**config.mk**
```make
export PLATFORM = asap7
export DESIGN_NAME = color_quantizer
export DESIGN_NICKNAME = d
export VERILOG_FILES = /design/src/rtl/color_pkg.sv /design/src/rtl/quant_channel.sv /design/src/rtl/color_quantizer.sv
export SDC_FILE = /design/constraint.sdc
export NUM_CORES = 1
export LEC_CHECK = 0
export BUFFER_PORTS_ARGS = -buffer_cell BUFx2_ASAP7_75t_R
export CORE_ASPECT_RATIO = 0.8
export CORE_MARGIN = 1
export CORE_UTILIZATION = 40
export CORNER = WC
export DETAILED_ROUTE_END_ITERATION = 8
export SETUP_SLACK_MARGIN = 50.0
export SYNTH_ARGS = -nofsm -noshare
export SYNTH_HDL_FRONTEND = slang
export SYNTH_SLANG_ARGS = --single-unit
```
**constraint.sdc**
```tcl
# times in ps, capacitances in fF
create_clock -name clk -period 990 [get_ports clk]
set_input_delay 198 -clock clk [delete_from_list [all_inputs] [get_ports clk]]
set_output_delay 198 -clock clk [all_outputs]
set_load 1 [all_outputs]
```
**src/rtl/color_pkg.sv**
```systemverilog
// Shared colour-format constants for the RGB444 <-> RGB222 scaler and quantizer.
package color_pkg;

  // A 2-bit code d expands to the 4-bit level {d,d}, i.e. d * LEVEL_STEP.
  localparam int unsigned LEVEL_STEP = 5;
  localparam int unsigned CH_IN_W    = 4;
  localparam int unsigned CH_OUT_W   = 2;
  localparam int unsigned ERR_W      = 3;
  localparam int unsigned SUM_W      = 6;
  localparam int unsigned CH_IN_MAX  = (1 << CH_IN_W) - 1;

  localparam int unsigned RGB444_W   = 3 * CH_IN_W;
  localparam int unsigned RGB222_W   = 3 * CH_OUT_W;

  // Field offsets within the packed pixel words.
  localparam int unsigned R444_LSB   = 2 * CH_IN_W;
  localparam int unsigned G444_LSB   = CH_IN_W;
  localparam int unsigned B444_LSB   = 0;
  localparam int unsigned R222_LSB   = 2 * CH_OUT_W;
  localparam int unsigned G222_LSB   = CH_OUT_W;
  localparam int unsigned B222_LSB   = 0;

endpackage

```
**src/rtl/quant_channel.sv**
```systemverilog
// One colour channel: add diffused error, clamp, pick nearest level, report residual.
module quant_channel
  import color_pkg::*;
(
  input  logic [CH_IN_W-1:0]      i_v,
  input  logic signed [ERR_W-1:0] i_e,
  output logic [CH_OUT_W-1:0]     o_q_c,
  output logic signed [ERR_W-1:0] o_r_c
);

  logic signed [SUM_W-1:0] w_s;
  logic [CH_IN_W-1:0]      w_sc;
  logic [SUM_W-1:0]        w_t;
  logic [SUM_W-1:0]        w_lvl;

  // Error-adjusted sample; the error is sign-extended, the input is not.
  assign w_s = $signed(SUM_W'(i_v)) + SUM_W'(i_e);

  // Saturate the adjusted sample back into the 4-bit input range.
  always_comb begin
    w_sc = CH_IN_W'(w_s);
    if (w_s[SUM_W-1]) begin
      w_sc = '0;
    end else if (w_s > $signed(SUM_W'(CH_IN_MAX))) begin
      w_sc = CH_IN_W'(CH_IN_MAX);
    end
  end

  // Biasing by half a step before the divide rounds to the nearest level.
  assign w_t   = SUM_W'(w_sc) + SUM_W'(LEVEL_STEP / 2);
  assign o_q_c = CH_OUT_W'(w_t / SUM_W'(LEVEL_STEP));
  assign w_lvl = SUM_W'(o_q_c) * SUM_W'(LEVEL_STEP);
  assign o_r_c = ERR_W'(SUM_W'(w_sc) - w_lvl);

endmodule

```
**src/rtl/color_quantizer.sv**
```systemverilog
// RGB444 -> RGB222 quantizer with optional per-line 1-D error diffusion.
module color_quantizer
  import color_pkg::*;
#(
  parameter bit DITHER_DEFAULT = 1'b1
) (
  input  logic                clk,
  input  logic                reset,
  input  logic                dither_en,
  input  logic                in_valid,
  output logic                in_ready,
  input  logic [RGB444_W-1:0] in_data,
  input  logic                in_sol,
  output logic                out_valid,
  input  logic                out_ready,
  output logic [RGB222_W-1:0] out_data,
  output logic                out_sol
);

  logic                    r_out_valid;
  logic [RGB222_W-1:0]     r_out_data;
  logic                    r_out_sol;
  logic signed [ERR_W-1:0] r_err_r;
  logic signed [ERR_W-1:0] r_err_g;
  logic signed [ERR_W-1:0] r_err_b;

  logic                    w_accept;
  logic                    w_dither;
  logic [RGB222_W-1:0]     w_q;
  logic [CH_OUT_W-1:0]     w_q_r, w_q_g, w_q_b;
  logic signed [ERR_W-1:0] w_r_r, w_r_g, w_r_b;
  logic signed [ERR_W-1:0] w_e_r, w_e_g, w_e_b;

  // DITHER_DEFAULT only records integration intent; the port is authoritative.
  if (DITHER_DEFAULT) begin : g_dither_default_on
    assign w_dither = dither_en;
  end else begin : g_dither_default_off
    assign w_dither = dither_en;
  end

  assign in_ready  = !r_out_valid || out_ready;
  assign w_accept  = in_valid && in_ready;
  assign out_valid = r_out_valid;
  assign out_data  = r_out_data;
  assign out_sol   = r_out_sol;

  // Start of line discards carried error so it never crosses lines.
  assign w_e_r = in_sol ? '0 : r_err_r;
  assign w_e_g = in_sol ? '0 : r_err_g;
  assign w_e_b = in_sol ? '0 : r_err_b;

  quant_channel u_ch_r (
    .i_v   (in_data[R444_LSB +: CH_IN_W]),
    .i_e   (w_e_r),
    .o_q_c (w_q_r),
    .o_r_c (w_r_r)
  );

  quant_channel u_ch_g (
    .i_v   (in_data[G444_LSB +: CH_IN_W]),
    .i_e   (w_e_g),
    .o_q_c (w_q_g),
    .o_r_c (w_r_g)
  );

  quant_channel u_ch_b (
    .i_v   (in_data[B444_LSB +: CH_IN_W]),
    .i_e   (w_e_b),
    .o_q_c (w_q_b),
    .o_r_c (w_r_b)
  );

  assign w_q[R222_LSB +: CH_OUT_W] = w_q_r;
  assign w_q[G222_LSB +: CH_OUT_W] = w_q_g;
  assign w_q[B222_LSB +: CH_OUT_W] = w_q_b;

  // Output slot and error registers; both advance only on an accepted beat.
  always_ff @(posedge clk) begin
    if (reset) begin
      r_out_valid <= 1'b0;
      r_out_data  <= '0;
      r_out_sol   <= 1'b0;
      r_err_r     <= '0;
      r_err_g     <= '0;
      r_err_b     <= '0;
    end else if (w_accept) begin
      r_out_valid <= 1'b1;
      r_out_data  <= w_q;
      r_out_sol   <= in_sol;
      r_err_r     <= w_dither ? w_r_r : '0;
      r_err_g     <= w_dither ? w_r_g : '0;
      r_err_b     <= w_dither ? w_r_b : '0;
    end else if (out_ready) begin
      r_out_valid <= 1'b0;
    end
  end

endmodule

```
# Word-level counts from Yosys, hierarchy flattened
# Index checks and enable logic that the tools add are counted.
dict set report op_classes {
  n_div 3
  n_lt_le_gt_ge 3
  mul 3
  add_sub_neg 9
  muxes 14
  reduce_logical 4
}
# cell count
set ops {}
lappend ops {{$mux W4} 6}
lappend ops {{$add A5 B3 Y6} 3}
lappend ops {{$div A6 B3 Y6 const B} 3}
lappend ops {{$gt A6 B5 Y1 const B} 3}
lappend ops {{$mux W3} 6}
lappend ops {{$add A4 B2 Y5 const B} 3}
lappend ops {{$mul A2 B3 Y3 const B} 3}
lappend ops {{$sub A3 B3 Y3} 3}
lappend ops {{$mux W1} 2}
lappend ops {{$reduce_bool A2 Y1} 1}
lappend ops {{$logic_and A1 B1 Y1} 1}
lappend ops {{$logic_not A1 Y1} 1}
lappend ops {{$logic_or A1 B1 Y1} 1}
dict set report word_totals {
  reg_bits 17
  wordCells 42
  inputBits 18
  output_inout_bits 9
}

# Depth between registers and ports, before layout
# Gate-level depths: netlist of the first run.
dict set report logic_depth {
  depth_word 10
  mapped_depth 16
  mapped_depth_nobuf 14
}

# Modules after synthesis
# Synthesis of the first run repeated with hierarchy kept, for this count alone.
dict set report hier_totals {
  cells_unflattened 288
  area_unflattened_um2 32.688
}
# mod instances cells_each area_per_inst_um2 seq_area_each_um2
set modules_own_cells {}
lappend modules_own_cells {{quant_channel at u_ch_b ...} 2 67 7.071 0.000}
lappend modules_own_cells {color_quantizer 1 94 11.854 4.957}
lappend modules_own_cells {{quant_channel at u_ch_r} 1 60 6.692 0.000}

# Least setup slack after synthesis of the first run
# Ideal clock, no wire load.
dict set report synth_path {
  kind {input port to flip-flop}
  start {in in_sol}
  end {reg r_err_b[2]}
  required_time_ps 960.1
  slack_ps 115.3
  path_stages 16
  arrival_ps 844.8
  setup_ps 29.9
  path_buffers 3
  cell_sequence {BUFx6f > BUFx6f > NOR2x1 > AND2x2 > FAx1 > OR3x1 > AO22x2 > BUFx6f > OR2x2 > AO32x1 > AND3x1 > FAx1 > XNOR2x2 > OR3x1 > OA21x2 > AOI21x1}
}
dict set report synth_between {
  elab_chain_cells 10
}
# element line_no
set synth_rtl {}
lappend synth_rtl {{start: declaration} color_quantizer.sv:13} ;# input logic in_sol,
lappend synth_rtl {{$mux W3 *} color_quantizer.sv:50} ;# assign w_e_b = in_sol ? '0 : r_err_b;
lappend synth_rtl {{$add A5 B3 Y6 *} quant_channel.sv:17} ;# assign w_s = $signed(SUM_W'(i_v)) + SUM_W'(i_e);
lappend synth_rtl {{$gt A6 B5 Y1} quant_channel.sv:24} ;# end else if (w_s > $signed(SUM_W'(CH_IN_MAX))) begin
lappend synth_rtl {{$mux W4} quant_channel.sv:24}
lappend synth_rtl {{$mux W4 *} quant_channel.sv:22} ;# if (w_s[SUM_W-1]) begin
lappend synth_rtl {{$add A4 B2 Y5} quant_channel.sv:30} ;# assign w_t = SUM_W'(w_sc) + SUM_W'(LEVEL_STEP / 2);
lappend synth_rtl {{$div A6 B3 Y6} quant_channel.sv:31} ;# assign o_q_c = CH_OUT_W'(w_t / SUM_W'(LEVEL_STEP));
lappend synth_rtl {{$mul A2 B3 Y3} quant_channel.sv:32} ;# assign w_lvl = SUM_W'(o_q_c) * SUM_W'(LEVEL_STEP);
lappend synth_rtl {{$sub A3 B3 Y3 *} quant_channel.sv:33} ;# assign o_r_c = ERR_W'(SUM_W'(w_sc) - w_lvl);
lappend synth_rtl {{$mux W3 *} color_quantizer.sv:92} ;# r_err_b <= w_dither ? w_r_b : '0;
lappend synth_rtl {{end signal: assignment} color_quantizer.sv:92}
lappend synth_rtl {{end: declaration} color_quantizer.sv:25} ;# logic signed [ERR_W-1:0] r_err_b;
# Every way passes the cells marked *; elsewhere a longest branch is shown, timed or not.
# A chain may end at the register's enable or synchronous reset.

# Worst setup path after layout of the first run
# Same ends and word-level chain as after synthesis.

==> impl_metrics.toml, run 1 <==
[run_status]
outcome = "complete, no violations"

[sta]
period_share_pct = 83.6
slew_violations = 0
fin_tns_setup_ps = 0
setup_viol_count_final = 0
tightest_slew_ps = 204
fin_skew_ps = 7.29
fmax_mhz = 1210
hold_viol = 0
finalCriticalPeriod_ps = 828
slew_headroom_pct = 36.2
grt_setup_unrepaired = "no"

[drt]
drtPass1Iterations = 4
vias = 2273
drtIter0Drc = 78
ant_nets = 0
wl_per_cell_um = 1.62
drc = 0
vias_per_cell = 6.91
drt-total-wl_um = 533

[cells_and_area]
drive_gt1_share_pct = 32.7
synthToLayoutAreaGrowth_pct = 7.88
final_cell_mix = "INVx1, BUFx2, NAND2x1"
final_common_cell = "INVx1"
num-nets-final = 299
diodes = 0
instances_no_fill = 329

[power]
p_per_area_nw_per_um2 = 1750
power_leakage_nw = 339
ir_worst_vdd_mv = 0.799

[floorplanning]
ios = 27
die_area_um2 = 111
core_area_um2 = 68.9
rows = 27
die_h_um = 9.62
initial_core_util_pct = 42.2
die_w_um = 11.5

[clock_network]
max-clock-path-buffers = 2
tritoncts.num_buffers = 3
path_clk_slew_ps = 52
htree_levels = 1
cts_hold_buf = 0
cts_tree = "done"
cts_resized = 0
ctsRootBufferMaster = "BUFx2"
clk_latency_ps = 68
clock-sinks = 17
cts_setup_buffers = 0

[place]
gp_congestion = 0.547
hpwl_um = 425
io_buffers = 26
dp_cells = 325

[worst_hold_path]
min_path_type = "register to register"

[yosys]
synth_ff_type = "DFFHQNx1"
netlist_instances = 262
syn_nets = 285
yosysWarnings = 1
synth.distinct_cells = 38
synth_area_per_cell_um2 = 0.111
synth-seq-cells = 17
netlist_area_um2 = 29.0
async_flop_share_pct = 0
ys_seq_area_share_pct = 17.1

[global_route]
grt_pass1_wl_um = 903
first_global_vias = 2079
grt_max_degree = 17
grt_remaining_overflow = 0
grt.total_usage_pct = 5.99

[worst_setup_path]
critPathMaxStageDelay_ps = 71
cp-end-kind = "register"
worstPathRequired_ps = 1033
slowest_stage = "XNOR2x2"
cp.arrival_ps = 871
critPathMaxFanout = 11
crit_type = "input pin to register"
path_cells = "BUFx2 -> NOR2x1 -> AND2x2 -> FAx1 -> INVx1 -> OA211x2 -> OR3x1 -> AO32x1 -> AND3x1 -> FAx1 -> XNOR2x2 -> OR3x1 -> OA21x2 -> AOI21x1"
reg2reg_slack_ps = 255
critPathLaunchType = "input pin"

[run]
maxCapViolCount = 0
## path summary, 6_finish.rpt
kind / startpoint / to / cells after the start
worst max register to register: r_err_b[0] / r_err_b[2] / 13
worst max-delay path: in_sol / r_err_b[2] / 14
worst min register to register: out_data[2] / out_data[2] / 1
worst min-delay path: out_data[2] / out_data[2] / 1
## kinds of logic (layout without fill, tap and decap cells)
family                   count (synthesis)  after routing  share of synthesized area [%]
AND/OR/NAND/NOR                        101            101                           32.7
AO/OA/AOI/OAI                           78             78                           31.1
flip-flops                              17             17                           17.1
buffers and inverters                   53             66                           11.2
XOR/XNOR                                 7              7                           3.92
adder cells (fa/ha/maj)                  6              6                           3.97
## cell usage after synthesis, types with 2 or more instances
cell      number  area share (%)
FAx1           5             3.5
AOI211x1       2             1.2
AND5x1         2            0.80
INVx1         33             5.0
NOR2x2         2             1.0
XNOR2x2        5             2.8
OR5x1          2            0.80
AND4x1         3             1.1
OA21x2        13             4.6
AOI21x1        6             2.4
DFFHQNx1      17              17
AND2x2        10             3.0
NAND3x1        2             1.1
OR4x1          5             1.8
OR3x1         16             4.8
OA31x2         2             1.5
NOR3x1         2             1.1
NOR2x1        16             4.8
AND3x1        14             4.2
AOI22x1        3             1.5
BUFx2         15             3.8
OAI21x1        7             2.8
OR2x2          6             1.8
NAND2x1       20             6.0
BUFx6f         5             2.5
AO32x1         8             3.2
AO21x1        18             5.4
OA211x2       13             5.2
## cell type report
class | instances | area, µm²
flip-flops and latches | 17 | 4.96
inverters | 33 | 1.44
clock buffers | 4 | 0.423
multi-input cells | 192 | 20.8
well taps | 54 | 1.57
fillers | 380 | 37.6
repair buffers | 29 | 2.11
## power by group
group / internal (mW) / switching, mW
logic: 0.0120 / 0.0128
clock network: 0.00575 / 0.00532
registers: 0.0178 / 0.000996
## state kept, by name, indices dropped and copies added (netlist names)
register / count
out_sol: 1
out_valid: 1
r_err_r: 3
r_err_g: 3
out_data: 6
r_err_b: 3
## per-layer routing
layer  GRT usage (%)  wire, µm  part of all wire, %  vias to the layer above
M4              2.01        47                  8.8                       15
M7                 0         0                    0                        -
M2              15.1       233                   44                     1223
M6                 0         0                    0                        0
M1                 -         -                    -                      934
M5             0.824         7                  1.3                        0
M3              10.9       245                   46                      101
## per-stage QoR
| stage | total power, mW | util (%) | worst slack [ps] | hold WS, ps | cell area (µm²) |
|---|---|---|---|---|---|
| after floorplan | 0.0419 | - | 115 | 82.5 | 29.0 |
| after global placement | 0.0446 | 44.9 | 98.6 | 86.3 | 30.9 |
| after detailed placement | 0.0446 | 44.9 | 88.1 | 88.8 | 30.9 |
| after CTS | 0.0552 | 45.5 | 161 | 89.1 | 31.3 |
| after global routing | 0.0570 | 45.5 | 135 | 90.6 | 31.3 |
| final | 0.0550 | 45.5 | 162 | 88.3 | 31.3 |
## critical path: cells and delay by family
kind                     cells  cell delay [ps]
buffers and inverters        2              108
adder cells (fa/ha/maj)      2              106
AND/OR/NAND/NOR              5              208
AO/OA/AOI/OAI                4              176
XOR/XNOR                     1               71
(Power assumes the default switching activity.)
==> inputs of run 2 (changes only) <==
Clock period 990 ps to 820 ps, I/O delays scaled along.
==> run 2 against run 1 <==
Compared with the run above:
- total power is 21% higher
- routed wire length grew 1.9%
- cell area grew 1.3%
- via count is 0.62% lower
- global-route usage hardly changed
- clock power rose by 18%
- register-to-register slack lost 140 ps
- critical path depth did not move
- first-iteration DRC count decreased by 28%
- combinational power rose by 23%
- worst setup slack worse by 56 ps
- highest routed layer unchanged
==> impl_metrics.toml, run 2 (synthesized netlist as in run 1, its figures left out) <==
[clock_network]
clk_latency_ps = 66
clock-sinks = 17
cts_setup_buffers = 0
ctsRootBufferMaster = "BUFx2"
cts_resized = 0
tritoncts.num_buffers = 3
path_clk_slew_ps = 48
cts_hold_buf = 0
htree_levels = 1
cts_tree = "done"
max-clock-path-buffers = 2

[floorplanning]
die_area_um2 = 111
rows = 27
die_w_um = 11.5
core_area_um2 = 68.9
initial_core_util_pct = 42.2
die_h_um = 9.62
ios = 27

[place]
io_buffers = 26
hpwl_um = 437
gp_congestion = 0.541
preCtsSetupSlack_ps = 32.3
dp_cells = 329
placed_cell_area_um2 = 31.3

[power]
internal_power_uw = 43.2
p_sw_share_pct = 34.6
p_switching_uw = 23.1
p_per_area_nw_per_um2 = 2100
combPwrFrac_pct = 46.2
p_seq_share_pct = 34.1
p_total_uw = 66.7
clockPowerShare_pct = 19.7
ir_worst_vdd_mv = 0.752
power_leakage_nw = 347

[sta]
fin_skew_ps = 5.65
setup_viol_count_final = 0
whs_ps = 87.2
period_share_pct = 87.1
slew_headroom_pct = 41.0
fmax_mhz = 1400
fin_tns_setup_ps = 0
grt_setup_unrepaired = "no"
slew_violations = 0
tightest_slew_ps = 189
hold_viol = 0
fin_ws_ps = 106
finalCriticalPeriod_ps = 714

[global_route]
grt.total_usage_pct = 5.98
grt_max_degree = 19
grt_remaining_overflow = 0
first_global_vias = 1991
grt_pass1_wl_um = 890

[worst_setup_path]
worstPathRequired_ps = 863
critPathMaxFanout = 5
crit_type = "input pin to register"
critPathMaxStageDelay_ps = 69
path_cells = "BUFx2 -> NOR2x2 -> AND2x4 -> FAx1 -> INVx1 -> OA211x2 -> OR3x1 -> AO32x1 -> AND3x1 -> FAx1 -> XNOR2x2 -> OR3x1 -> OA21x2 -> AOI21x1"
critPathLaunchType = "input pin"
cp-end-kind = "register"
cp.arrival_ps = 757
slowest_stage = "XNOR2x2"

[cells_and_area]
synthToLayoutAreaGrowth_pct = 9.34
seq_area_um2 = 4.96
final_cell_mix = "BUFx2, INVx1, NAND2x1"
instances_no_fill = 333
multi_input_area_um2 = 20.9
largest_reg_flops = 6
diodes = 0
fillCellCount = 390
drive_gt1_share_pct = 34.1
num-nets-final = 303
design_area_um2 = 31.8
post-route-util_pct = 46.1
final_common_cell = "BUFx2"

[drt]
drt-total-wl_um = 543
drtIter0Drc = 56
dr_wl_m4_um = 42
ant_nets = 0
wl_m3_um = 224
drtPass1Iterations = 3
drc = 0
wl_per_cell_um = 1.63
vias = 2259
wl_m2_um = 266
vias_per_cell = 6.78

[worst_hold_path]
min_path_type = "register to register"

[run_status]
outcome = "complete, no violations"

[run]
maxCapViolCount = 0
[run 2: power by group through the flow]
| stage | logic (mW) | registers, mW | clock network, mW |
|---|---|---|---|
| after global routing | 0.0324 | 0.0229 | 0.0139 |
| after detailed placement | 0.0308 | 0.0236 | 0 |
| final | 0.0308 | 0.0228 | 0.0131 |
| after floorplan | 0.0275 | 0.0234 | 0 |
| after CTS | 0.0309 | 0.0228 | 0.0135 |
| after global placement | 0.0307 | 0.0236 | 0 |
[run 2: final cells by class]
| type | count | area share, % |
|---|---|---|
| clock buffer | 4 | 1.33 |
| timing repair buffer | 33 | 7.62 |
| tap | 54 | 4.96 |
| multi-input combinational | 192 | 65.9 |
| sequential | 17 | 15.6 |
| inverter | 33 | 4.55 |
[run 2: metal layers]
metal / vias to the layer above / track usage (%) / part of all wire, %
M4: 14 / 1.72 / 7.7
M7: - / 0 / 0
M5: 0 / 0.667 / 1.7
M3: 102 / 10.2 / 41
M6: 0 / 0 / 0
M1: 942 / - / -
M2: 1201 / 16.3 / 49
[run 2: final timing paths]
| path | from | end | slack (ps) | depth (start not counted) |
|---|---|---|---|---|
| worst max-delay path | in_sol | r_err_b[2] | 106 | 14 |
| worst min-delay path | out_data[2] | out_data[2] | 87 | 1 |
| worst max register to register | r_err_b[0] | r_err_b[2] | 117 | 13 |
| worst min register to register | out_data[2] | out_data[2] | 87 | 1 |
[run 2: worst max-delay path: cells and delay by family]
kind / cells / cell delay, ps
simple gates: 5 / 178
compound gates: 4 / 160
fa+ha+maj: 2 / 99
buf+inv: 2 / 85
xor+xnor: 1 / 69
==> inputs of run 3 (changes only) <==
Settings changed: MAX_ROUTING_LAYER set to M5, REMOVE_ABC_BUFFERS set to 1.
==> run 3 against run 2 <==
Compared with the run above:
- clock power about the same
- flip-flop and latch count unchanged
- non-clock buffer count increased by 1
- first-iteration DRC count increased by 48%
- count of clock-buffer cells in the layout unchanged
- die area unchanged
- critical path depth unchanged
- worst hold slack got worse by 1.5 ps
- highest routed layer unchanged
- routed wire length increased by 0.92%
- register-to-register slack got worse by 10 ps
- global-route usage increased by 2.2 points
- total power increased by 0.45%
==> impl_metrics.toml, run 3 (synthesized netlist as in run 1, its figures left out) <==
[worst_setup_path]
cp.arrival_ps = 777
r2r_end = "r_err_b[2]"
critPathLaunchType = "input pin"
worstRegToRegCells = 13
crit_type = "input pin to register"
reg2reg_slack_ps = 107
cp-end-kind = "register"
r2r_start = "r_err_b[0]"
worstPathRequired_ps = 862
critPathMaxFanout = 19

[power]
p_total_uw = 67.0
p_per_area_nw_per_um2 = 2110
power_leakage_nw = 347
ir_worst_vdd_mv = 0.710

[sta]
fin_tns_setup_ps = 0
slew_headroom_pct = 50.3
slew_violations = 0
tightest_slew_ps = 159
setup_viol_count_final = 0
period_share_pct = 89.6
fmax_mhz = 1360
finalCriticalPeriod_ps = 735
fin_skew_ps = 7.12
grt_setup_unrepaired = "no"
hold_viol = 0

[floorplanning]
ios = 27
core_area_um2 = 68.9
die_area_um2 = 111
die_h_um = 9.62
die_w_um = 11.5
rows = 27
initial_core_util_pct = 42.2

[drt]
drtPass1Iterations = 3
wl_per_cell_um = 1.64
vias_per_cell = 6.98
drtIter0Drc = 83
drc = 0
ant_nets = 0
drt-total-wl_um = 548
vias = 2331

[cells_and_area]
largest_reg_flops = 6
fillCellCount = 380
design_area_um2 = 31.8
multi_input_area_um2 = 20.8
num-nets-final = 304
seq_area_um2 = 4.96
synthToLayoutAreaGrowth_pct = 9.44
diodes = 0
final_cell_mix = "BUFx2, INVx1, NAND2x1"
drive_gt1_share_pct = 33.9
final_common_cell = "BUFx2"

[worst_hold_path]
min_delay_worst_endpoint = "out_data[2]"
min_from = "out_data[2]"
holdPathStages = 1
min_path_type = "register to register"

[clock_network]
clk_latency_ps = 67
max-clock-path-buffers = 2
tritoncts.num_buffers = 3
path_clk_slew_ps = 45
ctsRootBufferMaster = "BUFx2"
htree_levels = 1
clock-sinks = 17
cts_setup_buffers = 0
cts_tree = "done"
cts_hold_buf = 0
cts_resized = 0

[global_route]
first_global_vias = 2076
grt_remaining_overflow = 0
grt.total_usage_pct = 8.13
grt_pass1_wl_um = 935
grt_max_degree = 20

[place]
placed_cell_area_um2 = 31.4
gp_congestion = 0.540
hpwl_um = 437
io_buffers = 26

[run]
maxCapViolCount = 0

[run_status]
outcome = "complete, no violations"
## run 3: cell count changes in the layout (fill, tap and decap cells not counted), sizes merged
cell  delta
BUF      +1
## run 3: layer usage
metal	share of wire, %	wire [µm]	GRT usage, %
M5	2.0	11	0.942
M7	0	0	-
M2	47	255	15.7
M4	6.2	34	1.65
M6	0	0	-
M3	45	246	11.9
## run 3: layout make-up
type                    instances  area share (%)
repair buffers                 34            8.07
multi-input cells             192            65.5
clock buffers                   4            1.33
inverters                      33            4.54
flip-flops and latches         17            15.6
well taps                      54            4.95
## run 3: worst max-delay path: stages
cell	delay [ps]
BUFx2	25
BUFx6f	42
NOR2x1	29
FAx1	72
INVx1	56
OA211x2	66
OR3x1	45
AO32x1	48
AND3x1	33
FAx1	35
XNOR2x2	70
OR3x1	46
OA21x2	28
AOI21x1	17
## run 3: power breakdown
part / internal (mW) / switching [mW] / leakage (nW) / total [mW]
registers: 0.0215 / 0.00121 / 46.5 / 0.0227
logic: 0.0150 / 0.0158 / 293 / 0.0311
clock network: 0.00693 / 0.00618 / 7.07 / 0.0131
total: 0.0434 / 0.0232 / 347 / 0.0670
## run 3: worst max-delay path by stage
stage,startpoint,endpoint,slack [ps],cells after the start
after CTS,in_sol,r_err_b[2],85,14
final,in_sol,r_err_b[2],85,14
after global placement,in_sol,r_err_b[2],18,14
after detailed placement,in_sol,r_err_b[2],12,14
after global routing,in_sol,r_err_b[2],65,14
after floorplan,in_sol,r_err_b[2],59,13
## run 3: per-stage QoR
stage	worst slack (ps)	utilization [%]	std cells	hold WS, ps
after floorplan	58.7	-	242	81.8
after global placement	17.6	45.5	330	85.6
after detailed placement	12.0	45.5	330	86.2
after CTS	85.4	46.1	334	86.7
after global routing	64.9	46.1	334	87.4
final	85.1	46.1	334	85.6
